===== config.mk =====
export PLATFORM = asap7
export DESIGN_NAME = elevator_call_dispatcher
export DESIGN_NICKNAME = d
export VERILOG_FILES = /design/src/rtl/elevator_call_dispatcher.sv
export SDC_FILE = /design/constraint.sdc
export NUM_CORES = 1
export LEC_CHECK = 0
export BUFFER_PORTS_ARGS = -buffer_cell BUFx3_ASAP7_75t_R
export CELL_PAD_IN_SITES_DETAIL_PLACEMENT = 0
export CELL_PAD_IN_SITES_GLOBAL_PLACEMENT = 1
export CORE_UTILIZATION = 44
export CORNER = TC
export DETAILED_ROUTE_END_ITERATION = 6
export PLACE_DENSITY_LB_ADDON = 0.25
export SYNTH_ARGS = -nofsm -noshare
export SYNTH_HDL_FRONTEND = slang
export SYNTH_SLANG_ARGS = --single-unit
export TNS_END_PERCENT = 50

===== constraint.sdc =====
# times in ps, capacitances in fF
create_clock -name CLK -period 330 [get_ports CLK]
set_input_delay 49.5 -clock CLK [delete_from_list [all_inputs] [get_ports CLK]]
set_output_delay 49.5 -clock CLK [all_outputs]
set_load 10 [all_outputs]

===== src/rtl/elevator_call_dispatcher.sv =====
// SCAN-policy floor-request dispatcher that feeds targets to the elevator car controller.
// Build option: define EMERGENCY_HOLD_EN to add the emergency_button input and a HALT state.
module elevator_call_dispatcher #(
  parameter int NUM_FLOORS    = 8,
  parameter int STROBE_CYCLES = 4,
  parameter int DWELL_CYCLES  = 16
) (
  input  logic                  CLK,
  input  logic                  reset,
  input  logic [NUM_FLOORS:1]   btn,
  input  logic [0:6]            seg_floor,
  input  logic [0:13]           door_code,
`ifdef EMERGENCY_HOLD_EN
  input  logic                  emergency_button,
`endif
  output logic [NUM_FLOORS:1]   input_floor,
  output logic                  in_floor,
  output logic [NUM_FLOORS:1]   pending,
  output logic [3:0]            cur_floor,
  output logic                  busy,
  output logic                  seg_error,
  output logic [2:0]            dbg_state_o
);

  // Handshake: input_floor is valid from the first ISSUE cycle until retire;
  // the controller captures it on the rising edge of in_floor. No ready exists.
  typedef enum logic [2:0] {
    IDLE   = 3'd0,
    SELECT = 3'd1,
    ISSUE  = 3'd2,
    TRAVEL = 3'd3,
    DWELL  = 3'd4
`ifdef EMERGENCY_HOLD_EN
    , HALT = 3'd5
`endif
  } state_e;

  localparam logic [0:13] DOOR_OPEN   = 14'b0011000_0000001;
  localparam logic [7:0]  STROBE_LAST = 8'(STROBE_CYCLES);
  localparam logic [7:0]  DWELL_LAST  = 8'(DWELL_CYCLES - 1);

  state_e                state_q, state_d;
  logic                  dir_up_q, dir_up_d;
  logic [3:0]            target_q, target_d;
  logic [7:0]            cnt_q, cnt_d;
  logic [NUM_FLOORS:1]   pending_q, pending_d;
  logic [3:0]            cur_floor_q, cur_floor_d;

  logic [3:0]            seg_num;
  logic                  seg_legal;
  logic                  door_open;
  logic [NUM_FLOORS:1]   target_oh;
  logic [3:0]            lo_ge, hi_lt, hi_le, lo_gt;
  logic                  lo_ge_vld, hi_lt_vld, hi_le_vld, lo_gt_vld;

  always_comb begin
    seg_num   = 4'd0;
    seg_legal = 1'b1;
    case (seg_floor)
      7'b0100001: seg_num = 4'd1;
      7'b1001111: seg_num = 4'd2;
      7'b0010010: seg_num = 4'd3;
      7'b0000110: seg_num = 4'd4;
      7'b1001100: seg_num = 4'd5;
      7'b0100100: seg_num = 4'd6;
      7'b0100000: seg_num = 4'd7;
      7'b0001111: seg_num = 4'd8;
      default:    seg_legal = 1'b0;
    endcase
    cur_floor_d = seg_legal ? seg_num : cur_floor_q;
  end

  assign door_open = (door_code == DOOR_OPEN);

  always_comb begin
    target_oh = '0;
    for (int f = 1; f <= NUM_FLOORS; f++)
      target_oh[f] = (int'(target_q) == f);
  end

  // Four sweep candidates around the current floor; descending loops leave the lowest hit.
  always_comb begin
    lo_ge = 4'd0; lo_ge_vld = 1'b0;
    lo_gt = 4'd0; lo_gt_vld = 1'b0;
    hi_le = 4'd0; hi_le_vld = 1'b0;
    hi_lt = 4'd0; hi_lt_vld = 1'b0;
    for (int f = NUM_FLOORS; f >= 1; f--) begin
      if (pending_q[f] && f >= int'(cur_floor_q)) begin
        lo_ge = 4'(f); lo_ge_vld = 1'b1;
      end
      if (pending_q[f] && f > int'(cur_floor_q)) begin
        lo_gt = 4'(f); lo_gt_vld = 1'b1;
      end
    end
    for (int f = 1; f <= NUM_FLOORS; f++) begin
      if (pending_q[f] && f <= int'(cur_floor_q)) begin
        hi_le = 4'(f); hi_le_vld = 1'b1;
      end
      if (pending_q[f] && f < int'(cur_floor_q)) begin
        hi_lt = 4'(f); hi_lt_vld = 1'b1;
      end
    end
  end

  always_comb begin
    state_d   = state_q;
    dir_up_d  = dir_up_q;
    target_d  = target_q;
    cnt_d     = cnt_q;
    pending_d = pending_q | btn;
    case (state_q)
      IDLE: begin
        if (pending_q != '0) state_d = SELECT;
      end
      SELECT: begin
        cnt_d = '0;
        if (dir_up_q) begin
          if (lo_ge_vld) begin
            target_d = lo_ge;
            state_d  = ISSUE;
          end else if (hi_lt_vld) begin
            dir_up_d = 1'b0;
            target_d = hi_lt;
            state_d  = ISSUE;
          end else begin
            state_d = IDLE;
          end
        end else begin
          if (hi_le_vld) begin
            target_d = hi_le;
            state_d  = ISSUE;
          end else if (lo_gt_vld) begin
            dir_up_d = 1'b1;
            target_d = lo_gt;
            state_d  = ISSUE;
          end else begin
            state_d = IDLE;
          end
        end
      end
      ISSUE: begin
        // cnt 0 is the setup cycle; cnt 1..STROBE_CYCLES hold in_floor high.
        if (cnt_q == STROBE_LAST) begin
          state_d = TRAVEL;
          cnt_d   = '0;
        end else begin
          cnt_d = cnt_q + 8'd1;
        end
      end
      TRAVEL: begin
        if (seg_legal && cur_floor_q == target_q && door_open) begin
          state_d = DWELL;
          cnt_d   = '0;
        end
      end
      DWELL: begin
        pending_d = pending_q | (btn & ~target_oh);
        if (!door_open) begin
          cnt_d = '0;
        end else if (cnt_q == DWELL_LAST) begin
          pending_d = pending_d & ~target_oh;
          state_d   = IDLE;
          cnt_d     = '0;
        end else begin
          cnt_d = cnt_q + 8'd1;
        end
      end
`ifdef EMERGENCY_HOLD_EN
      HALT: begin
        pending_d = '0;
        if (!emergency_button) begin
          state_d  = IDLE;
          dir_up_d = 1'b1;
        end
      end
`endif
      default: state_d = IDLE;
    endcase
`ifdef EMERGENCY_HOLD_EN
    if (emergency_button) begin
      state_d   = HALT;
      pending_d = '0;
      cnt_d     = '0;
    end
`endif
  end

  always_ff @(posedge CLK) begin
    if (!reset) begin
      state_q     <= IDLE;
      dir_up_q    <= 1'b1;
      target_q    <= 4'd0;
      cnt_q       <= '0;
      pending_q   <= '0;
      cur_floor_q <= 4'd1;
    end else begin
      state_q     <= state_d;
      dir_up_q    <= dir_up_d;
      target_q    <= target_d;
      cnt_q       <= cnt_d;
      pending_q   <= pending_d;
      cur_floor_q <= cur_floor_d;
    end
  end

  assign input_floor = (state_q == ISSUE || state_q == TRAVEL || state_q == DWELL) ? target_oh : '0;
  assign in_floor    = (state_q == ISSUE) && (cnt_q != 8'd0);
  assign pending     = pending_q;
  assign cur_floor   = cur_floor_q;
  assign busy        = (state_q != IDLE);
  assign seg_error   = !seg_legal;
  assign dbg_state_o = state_q;

endmodule


==> summary.md, run 1 <==
| Metric | Value |
|---|---|
| Status | completed |
| Sequential share of the synthesized area | 0.1926 |
| Vias per cell | approximately 7.8 |
| RSZ-0062 raised after global routing | true |
| First-pass GRT wire length | roughly 1.8 mm |
| Library cells used by synthesis | 40 |
| DIE WIDTH | about 12 µm |
| TritonCTS clock tree | built |
| Max Clock Skew | 5.252 ps |
| Pwr Total | roughly 0.00056 W |
| Synth Area per Inst | 0.1116 µm² |
| All-Layer GR Usage | 0.09891 |
| Fill cell count | 561 |
| Synth top area share | 0.1926 |
| # setup viols final | 0 |
| Max cap viols | 0 |
| Top Ports | between 50 and 60 |
| Vias | roughly 4,000 |
| Yosys warns | 1 |
| Routability Congestion | 0.5932 |
| Hold WS | ~18 ps |
| Layout area overhead | 19.36% |
| Share of cells above drive strength 1 | 0.4292 |
| CP startpoint kind | flop |
| # diodes | 0 |
| Fmax | just over 3 GHz |
| DPL Wire Length | roughly 880 µm |
| Drt drc | 0 |
| Final hold violation count | 0 |
| Initial DRC count | 139 |
| Slowest cell delay on critical path | 70 ps |
| Crit path DAT | between 200 and 300 ps |
| Area leader, netlist | DFFHQNx1 |
| Fin util | 0.5327 |
| Root Driver | BUFx2 |
| Final Instance Area | between 50 and 60 µm² |
| Syn Inst Count | 380 |
| Largest cells by area after synthesis | DFFHQNx1, OA21x2, AO21x1, OR3x1, INVx1 |
| CTS H-tree lvls | 1 |
| Setup CP Type | reg2out |
| Synthesized area | about 42 µm² |
| Worst-Skew Late Latency | roughly 55 ps |
| PD cells | around 11,000 nW/µm² |
| # port buffers | 56 |
| Routed Antenna Nets | 0 |
| Top FF cell, synth | DFFHQNx1 |
| Post-synthesis async set-or-reset flop share | 0 |
| Most instantiated cells after synthesis | INVx1, OA21x2, DFFHQNx1 |
| Maximum vdd drop | around 0.004 V |
| Net Count, Synth | roughly 410 |
| Initial Utilization | 0.4463 |
| Worst min-delay path class | in2reg |
| Num CTS Buffers | 3 |
| Worst-path clk slew | approximately 53 ps |
| Die height | 11.82 µm |
| Vias in the first global route | between 3,000 and 4,000 |
| Slew headroom | 0.7168 |
| Core Region | around 95 µm² |
| Die ar. | between 100 and 150 µm² |
| Placement row count | 36 |
| Wire per inst | roughly 2.2 µm |
| Fin crit share | 0.9784 |
| Crit path cell chain | INVx3, AND3x4, AO21x2, NAND2x2, NOR2x1, BUFx6f |
| Shortest period the worst path allows | approximately 320 ps |
| Req. time, crit path | 281 ps |
| Worst Setup End Kind | primary output |
| Slew Viols, Final | 0 |
| Critical path peak fanout | 6 |
| Dpl cell area | just under 50 µm² |
| Top-count cell post-synth | INVx1 |
| Setup TNS | 0 ps |
| DR pass1 iterations | 4 |
| Synthesized flop and latch total | 28 |
| Grt ovf | 0 |
| Slowest-stage cell, CP | DFFHQNx1 |
| Total wire length | around 1.1 mm |
| Layout Nets | 470 |
| Clk sinks | 28 |
| P_leak | 49.18 nW |
| Largest net degree at the start of global routing | 30 |
| Worst Tran Pin Value | roughly 91 ps |
| Maximum clock insertion buffer count | 2 |
-- per-layer routing --
layer  GRT usage  share of wire  up-vias  wire (µm)
M2        0.2285           0.37     2107        420
M1             -              -     1524          -
M6             0              0        0          0
M5       0.01958          0.030        0         34
M3        0.2063           0.49      309        555
M7             0              0        -          0
M4       0.02501           0.11       46        127
-- cells by family (layout without fill, tap and decap cells) --
group | after synthesis | count (layout) | share of synthesized area
buffers and inverters | 71 | 129 | 0.09560
AND/OR/NAND/NOR | 146 | 146 | 0.3294
flip-flops | 28 | 28 | 0.1926
XOR/XNOR | 4 | 4 | 0.01513
AO/OA/AOI/OAI | 131 | 131 | 0.3673
-- cells in the final DEF (no fill, tap or decap), drive strengths merged --
| master | count |
|---|---|
| BUF | 82 |
| INV | 47 |
| OA21 | 43 |
| DFFHQN | 28 |
| OR3 | 23 |
| AO21 | 23 |
| NAND2 | 20 |
| AND3 | 19 |
| OR2 | 16 |
| AND2 | 16 |
| OAI21 | 16 |
| OR4 | 13 |
| NOR2 | 10 |
| AND4 | 9 |
| OA211 | 9 |
| AO32 | 9 |
| OR5 | 8 |
| AO221 | 8 |
| AND5 | 6 |
| AOI22 | 5 |
| XNOR2 | 4 |
| AO211 | 4 |
| NAND3 | 3 |
| NOR3 | 3 |
| AOI221 | 3 |
| AO22 | 3 |
| AO31 | 1 |
| AOI211 | 1 |
| AO33 | 1 |
| OAI22 | 1 |
| OA33 | 1 |
| OA222 | 1 |
| OA221 | 1 |
| AOI21 | 1 |
-- power by group --
group / internal (W) / switching [W] / total (W)
Combinational: 0.000161 / 0.000204 / 0.000366
Clock: 0.0000150 / 0.0000331 / 0.0000481
Sequential: 0.000123 / 0.0000225 / 0.000145
-- area by class of cell --
type                       count  area [µm²]  area share
multi-input combinational    281       30.53      0.6033
sequential                    28       8.165      0.1613
timing repair buffer          78       7.348      0.1452
inverter                      47       2.129     0.04206
tap                           72       2.100     0.04149
clock buffer                   4      0.3353    0.006626
-- stage by stage --
step	setup slack, ps	cells
finish	7.138	510
detailed placement	21.04	502
floorplan	16.95	380
CTS	0.3539	509
global placement	22.92	502
global route	-2.298	510
-- worst max-delay path: cells and delay by family, from the launching register on --
family          cells  cell delay (ps)
flops               1               70
compound gates      1               35
simple gates        3               70
buf+inv             2               39
-- final timing paths --
check / from / to / slack [ps] / cells after the start
worst min register to register: cnt_q[6]$_SDFFE_PN0P_ / cnt_q[6]$_SDFFE_PN0P_ / 77 / 3
worst max-delay path: dbg_state_o[2]$_SDFFE_PN0P_ / input_floor[3] / 7 / 6
worst max register to register: cur_floor[0]$_SDFFE_PN1P_ / target_q[0]$_SDFFE_PN0P_ / 14 / 7
worst min-delay path: seg_floor[0] / cur_floor[3]$_SDFFE_PN0P_ / 18 / 3
-- registers in the layout (all words and copies together) (netlist names) --
| signal | flops |
|---|---|
| cnt_q | 8 |
| pending | 8 |
| cur_floor | 4 |
| target_q | 4 |
| dbg_state_o | 3 |
| dir_up_q | 1 |
-- what timing repair did --
| action | 4_1_cts | 5_1_grt |
|---|---|---|
| hold buffers | 0 | 0 |
| setup buffers | 3 | 1 |
| endpoints found under the setup margin | 7 | 7 |
| pin swaps | 0 | 3 |
| resized for setup | 10 | 9 |
No activity file was read; power rests on OpenSTA's default activity.
==> run 2: changes to the inputs <==
--- a/config.mk
+++ b/config.mk
@@ -10,6 +10,7 @@
 export CELL_PAD_IN_SITES_GLOBAL_PLACEMENT = 1
 export CORE_UTILIZATION = 44
 export CORNER = TC
+export CTS_BUF_LIST = BUFx4_ASAP7_75t_R BUFx8_ASAP7_75t_R BUFx16f_ASAP7_75t_R
 export DETAILED_ROUTE_END_ITERATION = 6
 export PLACE_DENSITY_LB_ADDON = 0.25
 export SYNTH_ARGS = -nofsm -noshare
==> summary.md, run 2 (synthesis results as in run 1) <==
| Metric | Value |
|---|---|
| Switching power | ~0.00026 W |
| Worst-path clk slew | about 31 ps |
| Fill cell count | about 560 |
| Largest net degree at the start of global routing | 30 |
| Worst Setup End Kind | primary output |
| Vias per cell | between 7 and 8 |
| Maximum clock insertion buffer count | 2 |
| Multi-input logic area | just over 30 µm² |
| # diodes | 0 |
| Shortest period the worst path allows | around 320 ps |
| Routed Antenna Nets | 0 |
| M4 routed WL | roughly 120 µm |
| Final Instance Area | between 50 and 60 µm² |
| Busiest grt layer | M2 |
| Seq. cell area | between 8 and 9 µm² |
| Max cap viols | 0 |
| Wire per inst | 2.239 µm |
| Initial Utilization | 0.4463 |
| Fmax | roughly 3.1 GHz |
| TritonCTS clock tree | built |
| Crit path DAT | ~270 ps |
| Post-Layout Cell Count | 510 |
| Hold WS | about 20 ps |
| Final hold violation count | 0 |
| Worst Tran Pin Value | 94.02 ps |
| Num CTS Buffers | 3 |
| Critical path peak fanout | 6 |
| Pwr Total | approximately 0.00057 W |
| Most common cell after layout, fill and taps aside | BUFx3 |
| Reg2reg start | cur_floor[0]$_SDFFE_PN1P_ |
| Fin crit share | 0.9712 |
| Max Clock Skew | approximately 3.9 ps |
| Vias in the first global route | between 3,000 and 4,000 |
| Dpl cell area | just under 50 µm² |
| Routability Congestion | just under 0.6 |
| Sequential share of power | 0.255 |
| Global-route track usage on M2 | 0.2277 |
| DPL Wire Length | 877.6 µm |
| All-Layer GR Usage | 0.09850 |
| Maximum vdd drop | between 0.004 and 0.005 V |
| Net Sw Frac | 0.4550 |
| Placement row count | 36 |
| RSZ-0062 raised after global routing | false |
| WL M2 | around 430 µm |
| Total wire length | 1.142 mm |
| Share of cells above drive strength 1 | 0.4269 |
| CTS H-tree lvls | 1 |
| Layout area overhead | 19.29% |
| DR pass1 iterations | 4 |
| Clk sinks | 28 |
| Comb pwr share | 0.640 |
| Drt drc | 0 |
| CP startpoint kind | flop |
| DIE WIDTH | 11.82 µm |
| # setup viols final | 0 |
| Req. time, crit path | 281 ps |
| Post-Place Cells | between 500 and 600 |
| Internal | 0.0003110 W |
| Vias | between 3,000 and 4,000 |
| Die height | between 10 and 15 µm |
| M3 wire length | between 500 and 600 µm |
| GR Layer Usage M4 | 0.02501 |
| Die ar. | ~140 µm² |
| Worst min-delay path class | in2reg |
| Top Ports | 57 |
| Hold bufs inserted after CTS | 0 |
| Grt ovf | 0 |
| Fin util | 0.5324 |
| Hold depth | 3 |
| Worst-Skew Late Latency | slightly below 60 ps |
| Status | completed |
| P_leak | slightly below 50 nW |
| Hold_sp | seg_floor[0] |
| Setup CP Type | reg2out |
| GR Layer Usage M3 | 0.2052 |
| Commonest cells after routing, fill and taps aside | BUFx3, INVx1, OA21x2 |
| Slew Viols, Final | 0 |
| Root Driver | BUFx4 |
| Critical Path Start | dbg_state_o[2]$_SDFFE_PN0P_ |
| Clock share of power | 0.105 |
| Initial DRC count | approximately 160 |
| Layout Nets | 470 |
| Slew headroom | 0.7062 |
| Core Region | around 95 µm² |
| First-pass GRT wire length | 1.785 mm |
| # port buffers | 56 |
| Register-to-Register Path Depth | 7 |
| PD cells | 11,280 nW/µm² |
==> run 2: changes by cell type in the layout (fill, tap and decap cells not counted) <==
cell,before,now
BUFx4f,1,0
BUFx4,0,3
BUFx8,0,1
AND5x2,1,0
AND5x1,5,6
BUFx2,3,0
==> run 2: timing repair <==
action                                  4_1_cts  5_1_grt
cloned                                        0        0
pin swaps                                     0        3
resized for setup                             5       13
setup buffers                                 2        2
endpoints found under the setup margin        7        7
==> run 2: final timing paths <==
| kind | slack, ps | endpoint |
|---|---|---|
| worst max-delay path | 9 | input_floor[4] |
| worst min-delay path | 20 | cur_floor[3]$_SDFFE_PN0P_ |
| worst max register to register | 15 | target_q[0]$_SDFFE_PN0P_ |
| worst min register to register | 78 | cnt_q[6]$_SDFFE_PN0P_ |
==> run 2: cell type report <==
cell class / instances / area share
inverters: 47 / 0.04209
repair buffers: 78 / 0.1453
well taps: 72 / 0.04151
flip-flops and latches: 28 / 0.1614
clock buffers: 4 / 0.009513
multi-input cells: 281 / 0.6002
==> run 2: layer usage <==
metal,vias to the layer above,share of wire
M1,1524,-
M2,2113,0.38
M3,296,0.49
M4,44,0.10
M5,0,0.029
M6,0,0
M7,-,0
==> run 2: worst max-delay path, cell delays in order (launching register included) <==
cell and delay [ps]:
DFFHQNx1 65, INVx3 17, AND3x4 29, AO21x2 27, AND5x1 48, BUFx6f 26
==> run 2: stage by stage <==
step	worst slack [ps]	setup TNS, ps
2_1_floorplan	16.95	0
3_3_place_gp	22.92	0
3_5_place_dp	21.04	0
4_1_cts	-3.954	-16.42
5_1_grt	2.279	0
6_report	9.489	0
==> run 2: power by group through the flow <==
stage / Combinational [W] / Sequential [W] / Clock [W]
2_1_floorplan: 0.000292 / 0.000141 / 0
3_5_place_dp: 0.000343 / 0.000151 / 0
5_1_grt: 0.000381 / 0.000147 / 0.0000626
4_1_cts: 0.000354 / 0.000145 / 0.0000603
3_3_place_gp: 0.000342 / 0.000151 / 0
6_report: 0.000365 / 0.000146 / 0.0000598
==> run 3: changes to the inputs <==
--- a/config.mk
+++ b/config.mk
@@ -6,13 +6,14 @@
 export NUM_CORES = 1
 export LEC_CHECK = 0
 export BUFFER_PORTS_ARGS = -buffer_cell BUFx3_ASAP7_75t_R
+export CAP_MARGIN = 30
 export CELL_PAD_IN_SITES_DETAIL_PLACEMENT = 0
 export CELL_PAD_IN_SITES_GLOBAL_PLACEMENT = 1
 export CORE_UTILIZATION = 44
 export CORNER = TC
 export CTS_BUF_LIST = BUFx4_ASAP7_75t_R BUFx8_ASAP7_75t_R BUFx16f_ASAP7_75t_R
 export DETAILED_ROUTE_END_ITERATION = 6
-export PLACE_DENSITY_LB_ADDON = 0.25
+export PLACE_DENSITY_LB_ADDON = 0.3
 export SYNTH_ARGS = -nofsm -noshare
 export SYNTH_HDL_FRONTEND = slang
 export SYNTH_SLANG_ARGS = --single-unit
==> summary.md, run 3 (synthesis results as in run 1) <==
| Metric | Value |
|---|---|
| Initial DRC count | roughly 130 |
| Max Clock Skew | 4.591 ps |
| Drt drc | 0 |
| Worst-path clk slew | around 31 ps |
| Max cap viols | 0 |
| # diodes | 0 |
| Worst Tran Pin Value | 90.46 ps |
| Layout area overhead | 18.53% |
| Status | completed |
| First-pass GRT wire length | roughly 1.7 mm |
| Setup TNS | 0 ps |
| Total wire length | 1.070 mm |
| Layout Nets | ~470 |
| Critical path peak fanout | 7 |
| Reg2reg start | cur_floor[3]$_SDFFE_PN0P_ |
| Fill cell count | between 500 and 600 |
| Core Region | approximately 95 µm² |
| Critical Path Start | dbg_state_o[1]$_SDFFE_PN0P_ |
| Flop2flop setup slack | between 15 and 20 ps |
| Hold WS | 20.52 ps |
| Reg2reg end | target_q[0]$_SDFFE_PN0P_ |
| Die height | around 12 µm |
| # port buffers | between 50 and 60 |
| TritonCTS clock tree | built |
| Shortest period the worst path allows | 323.1 ps |
| CP startpoint kind | flop |
| DR pass1 iterations | 3 |
| Fin crit share | 0.9792 |
| Wire per inst | roughly 2.1 µm |
| Worst Setup EP | input_floor[7] |
| CTS H-tree lvls | 1 |
| Setup CP Type | reg2out |
| Final hold violation count | 0 |
| Commonest cells after routing, fill and taps aside | BUFx3, INVx1, OA21x2 |
| Clk sinks | 28 |
| Hold bufs inserted after CTS | 0 |
| Worst Setup End Kind | primary output |
| Worst-Skew Late Latency | 57 ps |
| Initial Utilization | 0.4463 |
| P_leak | a little under 50 nW |
| Num CTS Buffers | 3 |
| Maximum vdd drop | ~0.0042 V |
| Slew headroom | 0.7173 |
| Slowest cell delay on critical path | 73 ps |
| All-Layer GR Usage | 0.09450 |
| Maximum clock insertion buffer count | 2 |
| # setup viols final | 0 |
| Most common cell after layout, fill and taps aside | BUFx3 |
| Die ar. | about 140 µm² |
| Share of cells above drive strength 1 | 0.4203 |
| Largest net degree at the start of global routing | 30 |
| Slew Viols, Final | 0 |
| DIE WIDTH | 11.82 µm |
| Crit path cell chain | AND3x4, AO21x2, NAND2x2, NOR2x1, BUFx6f |
| Fmax | slightly above 3 GHz |
| Root Driver | BUFx4 |
| Routed Antenna Nets | 0 |
| Placement row count | 36 |
| Vias | slightly below 4,000 |
| Grt ovf | 0 |
| Worst min-delay path class | in2reg |
| Routability Congestion | just under 0.6 |
| Hold_sp | seg_floor[0] |
| Crit path DAT | around 270 ps |
| Top Ports | between 50 and 60 |
| Register-to-Register Path Depth | 7 |
| RSZ-0062 raised after global routing | true |
| DPL Wire Length | 849.2 µm |
| PD cells | around 11,000 nW/µm² |
| Req. time, crit path | about 280 ps |
| Slowest-stage cell, CP | DFFHQNx1 |
| Vias per cell | between 7 and 8 |
| Vias in the first global route | between 3,000 and 4,000 |
-- run 3: changes by cell type in the layout (fill, tap and decap cells not counted) --
| cell | change |
|---|---|
| BUFx3 | -7 |
| BUFx6f | +2 |
-- run 3: power breakdown --
part / leakage (nW) / internal [W] / total (W) / switching [W]
logic: 42.2 / 0.000155 / 0.000354 / 0.000198
clock network: 0.597 / 0.0000268 / 0.0000588 / 0.0000320
registers: 6.24 / 0.000123 / 0.000147 / 0.0000240
total: 49.0 / 0.000305 / 0.000560 / 0.000254
-- run 3: layout make-up --
| class | instances | area (µm²) | share of cell area |
|---|---|---|---|
| flip-flops and latches | 28 | 8.165 | 0.1625 |
| well taps | 72 | 2.100 | 0.04178 |
| multi-input cells | 281 | 30.36 | 0.6040 |
| clock buffers | 4 | 0.4811 | 0.009574 |
| repair buffers | 73 | 7.028 | 0.1398 |
| inverters | 47 | 2.129 | 0.04236 |
-- run 3: how the worst min path moves through the flow --
stage                                     end  slack, ps  cells past startpoint
CTS                 cur_floor[3]$_SDFFE_PN0P_         21                      3
global route        cur_floor[3]$_SDFFE_PN0P_         21                      3
global placement    cur_floor[0]$_SDFFE_PN1P_         77                      2
detailed placement      cnt_q[6]$_SDFFE_PN0P_         78                      3
finish              cur_floor[3]$_SDFFE_PN0P_         21                      3
floorplan           cur_floor[3]$_SDFFE_PN0P_         65                      2
-- run 3: per-layer routing --
layer | vias up | track usage | routed length (µm)
M7 | - | 0 | 0
M6 | 0 | 0 | 0
M5 | 0 | 0.01747 | 35
M4 | 42 | 0.02326 | 103
M3 | 270 | 0.1884 | 508
M2 | 2041 | 0.2304 | 423
M1 | 1514 | - | -
-- run 3: per-stage QoR --
| step | util | area [µm²] | total power (W) | std cells | worst slack (ps) |
|---|---|---|---|---|---|
| detailed placement | 0.5149 | 48.92 | 0.0004894 | 498 | 23.15 |
| global route | 0.5290 | 50.26 | 0.0005779 | 505 | -1.426 |
| finish | 0.5290 | 50.26 | 0.0005597 | 505 | 6.867 |
| global placement | 0.5149 | 48.92 | 0.0004888 | 498 | 24.28 |
| CTS | 0.5247 | 49.85 | 0.0005538 | 503 | -1.041 |
| floorplan | - | 42.40 | 0.0004328 | 380 | 16.95 |
-- run 3: repair_timing --
action,in CTS,in global routing
pin swaps,1,4
setup buffers,1,2
gates cloned,0,0
resized for setup,10,8
endpoints found under the setup margin,7,7
-- run 3: worst max-delay path: cells and delay by family (launching register included) --
family                 cells  cell delay [ps]
buffers and inverters      1               25
AO/OA/AOI/OAI              1               36
flip-flops                 1               73
AND/OR/NAND/NOR            3               79
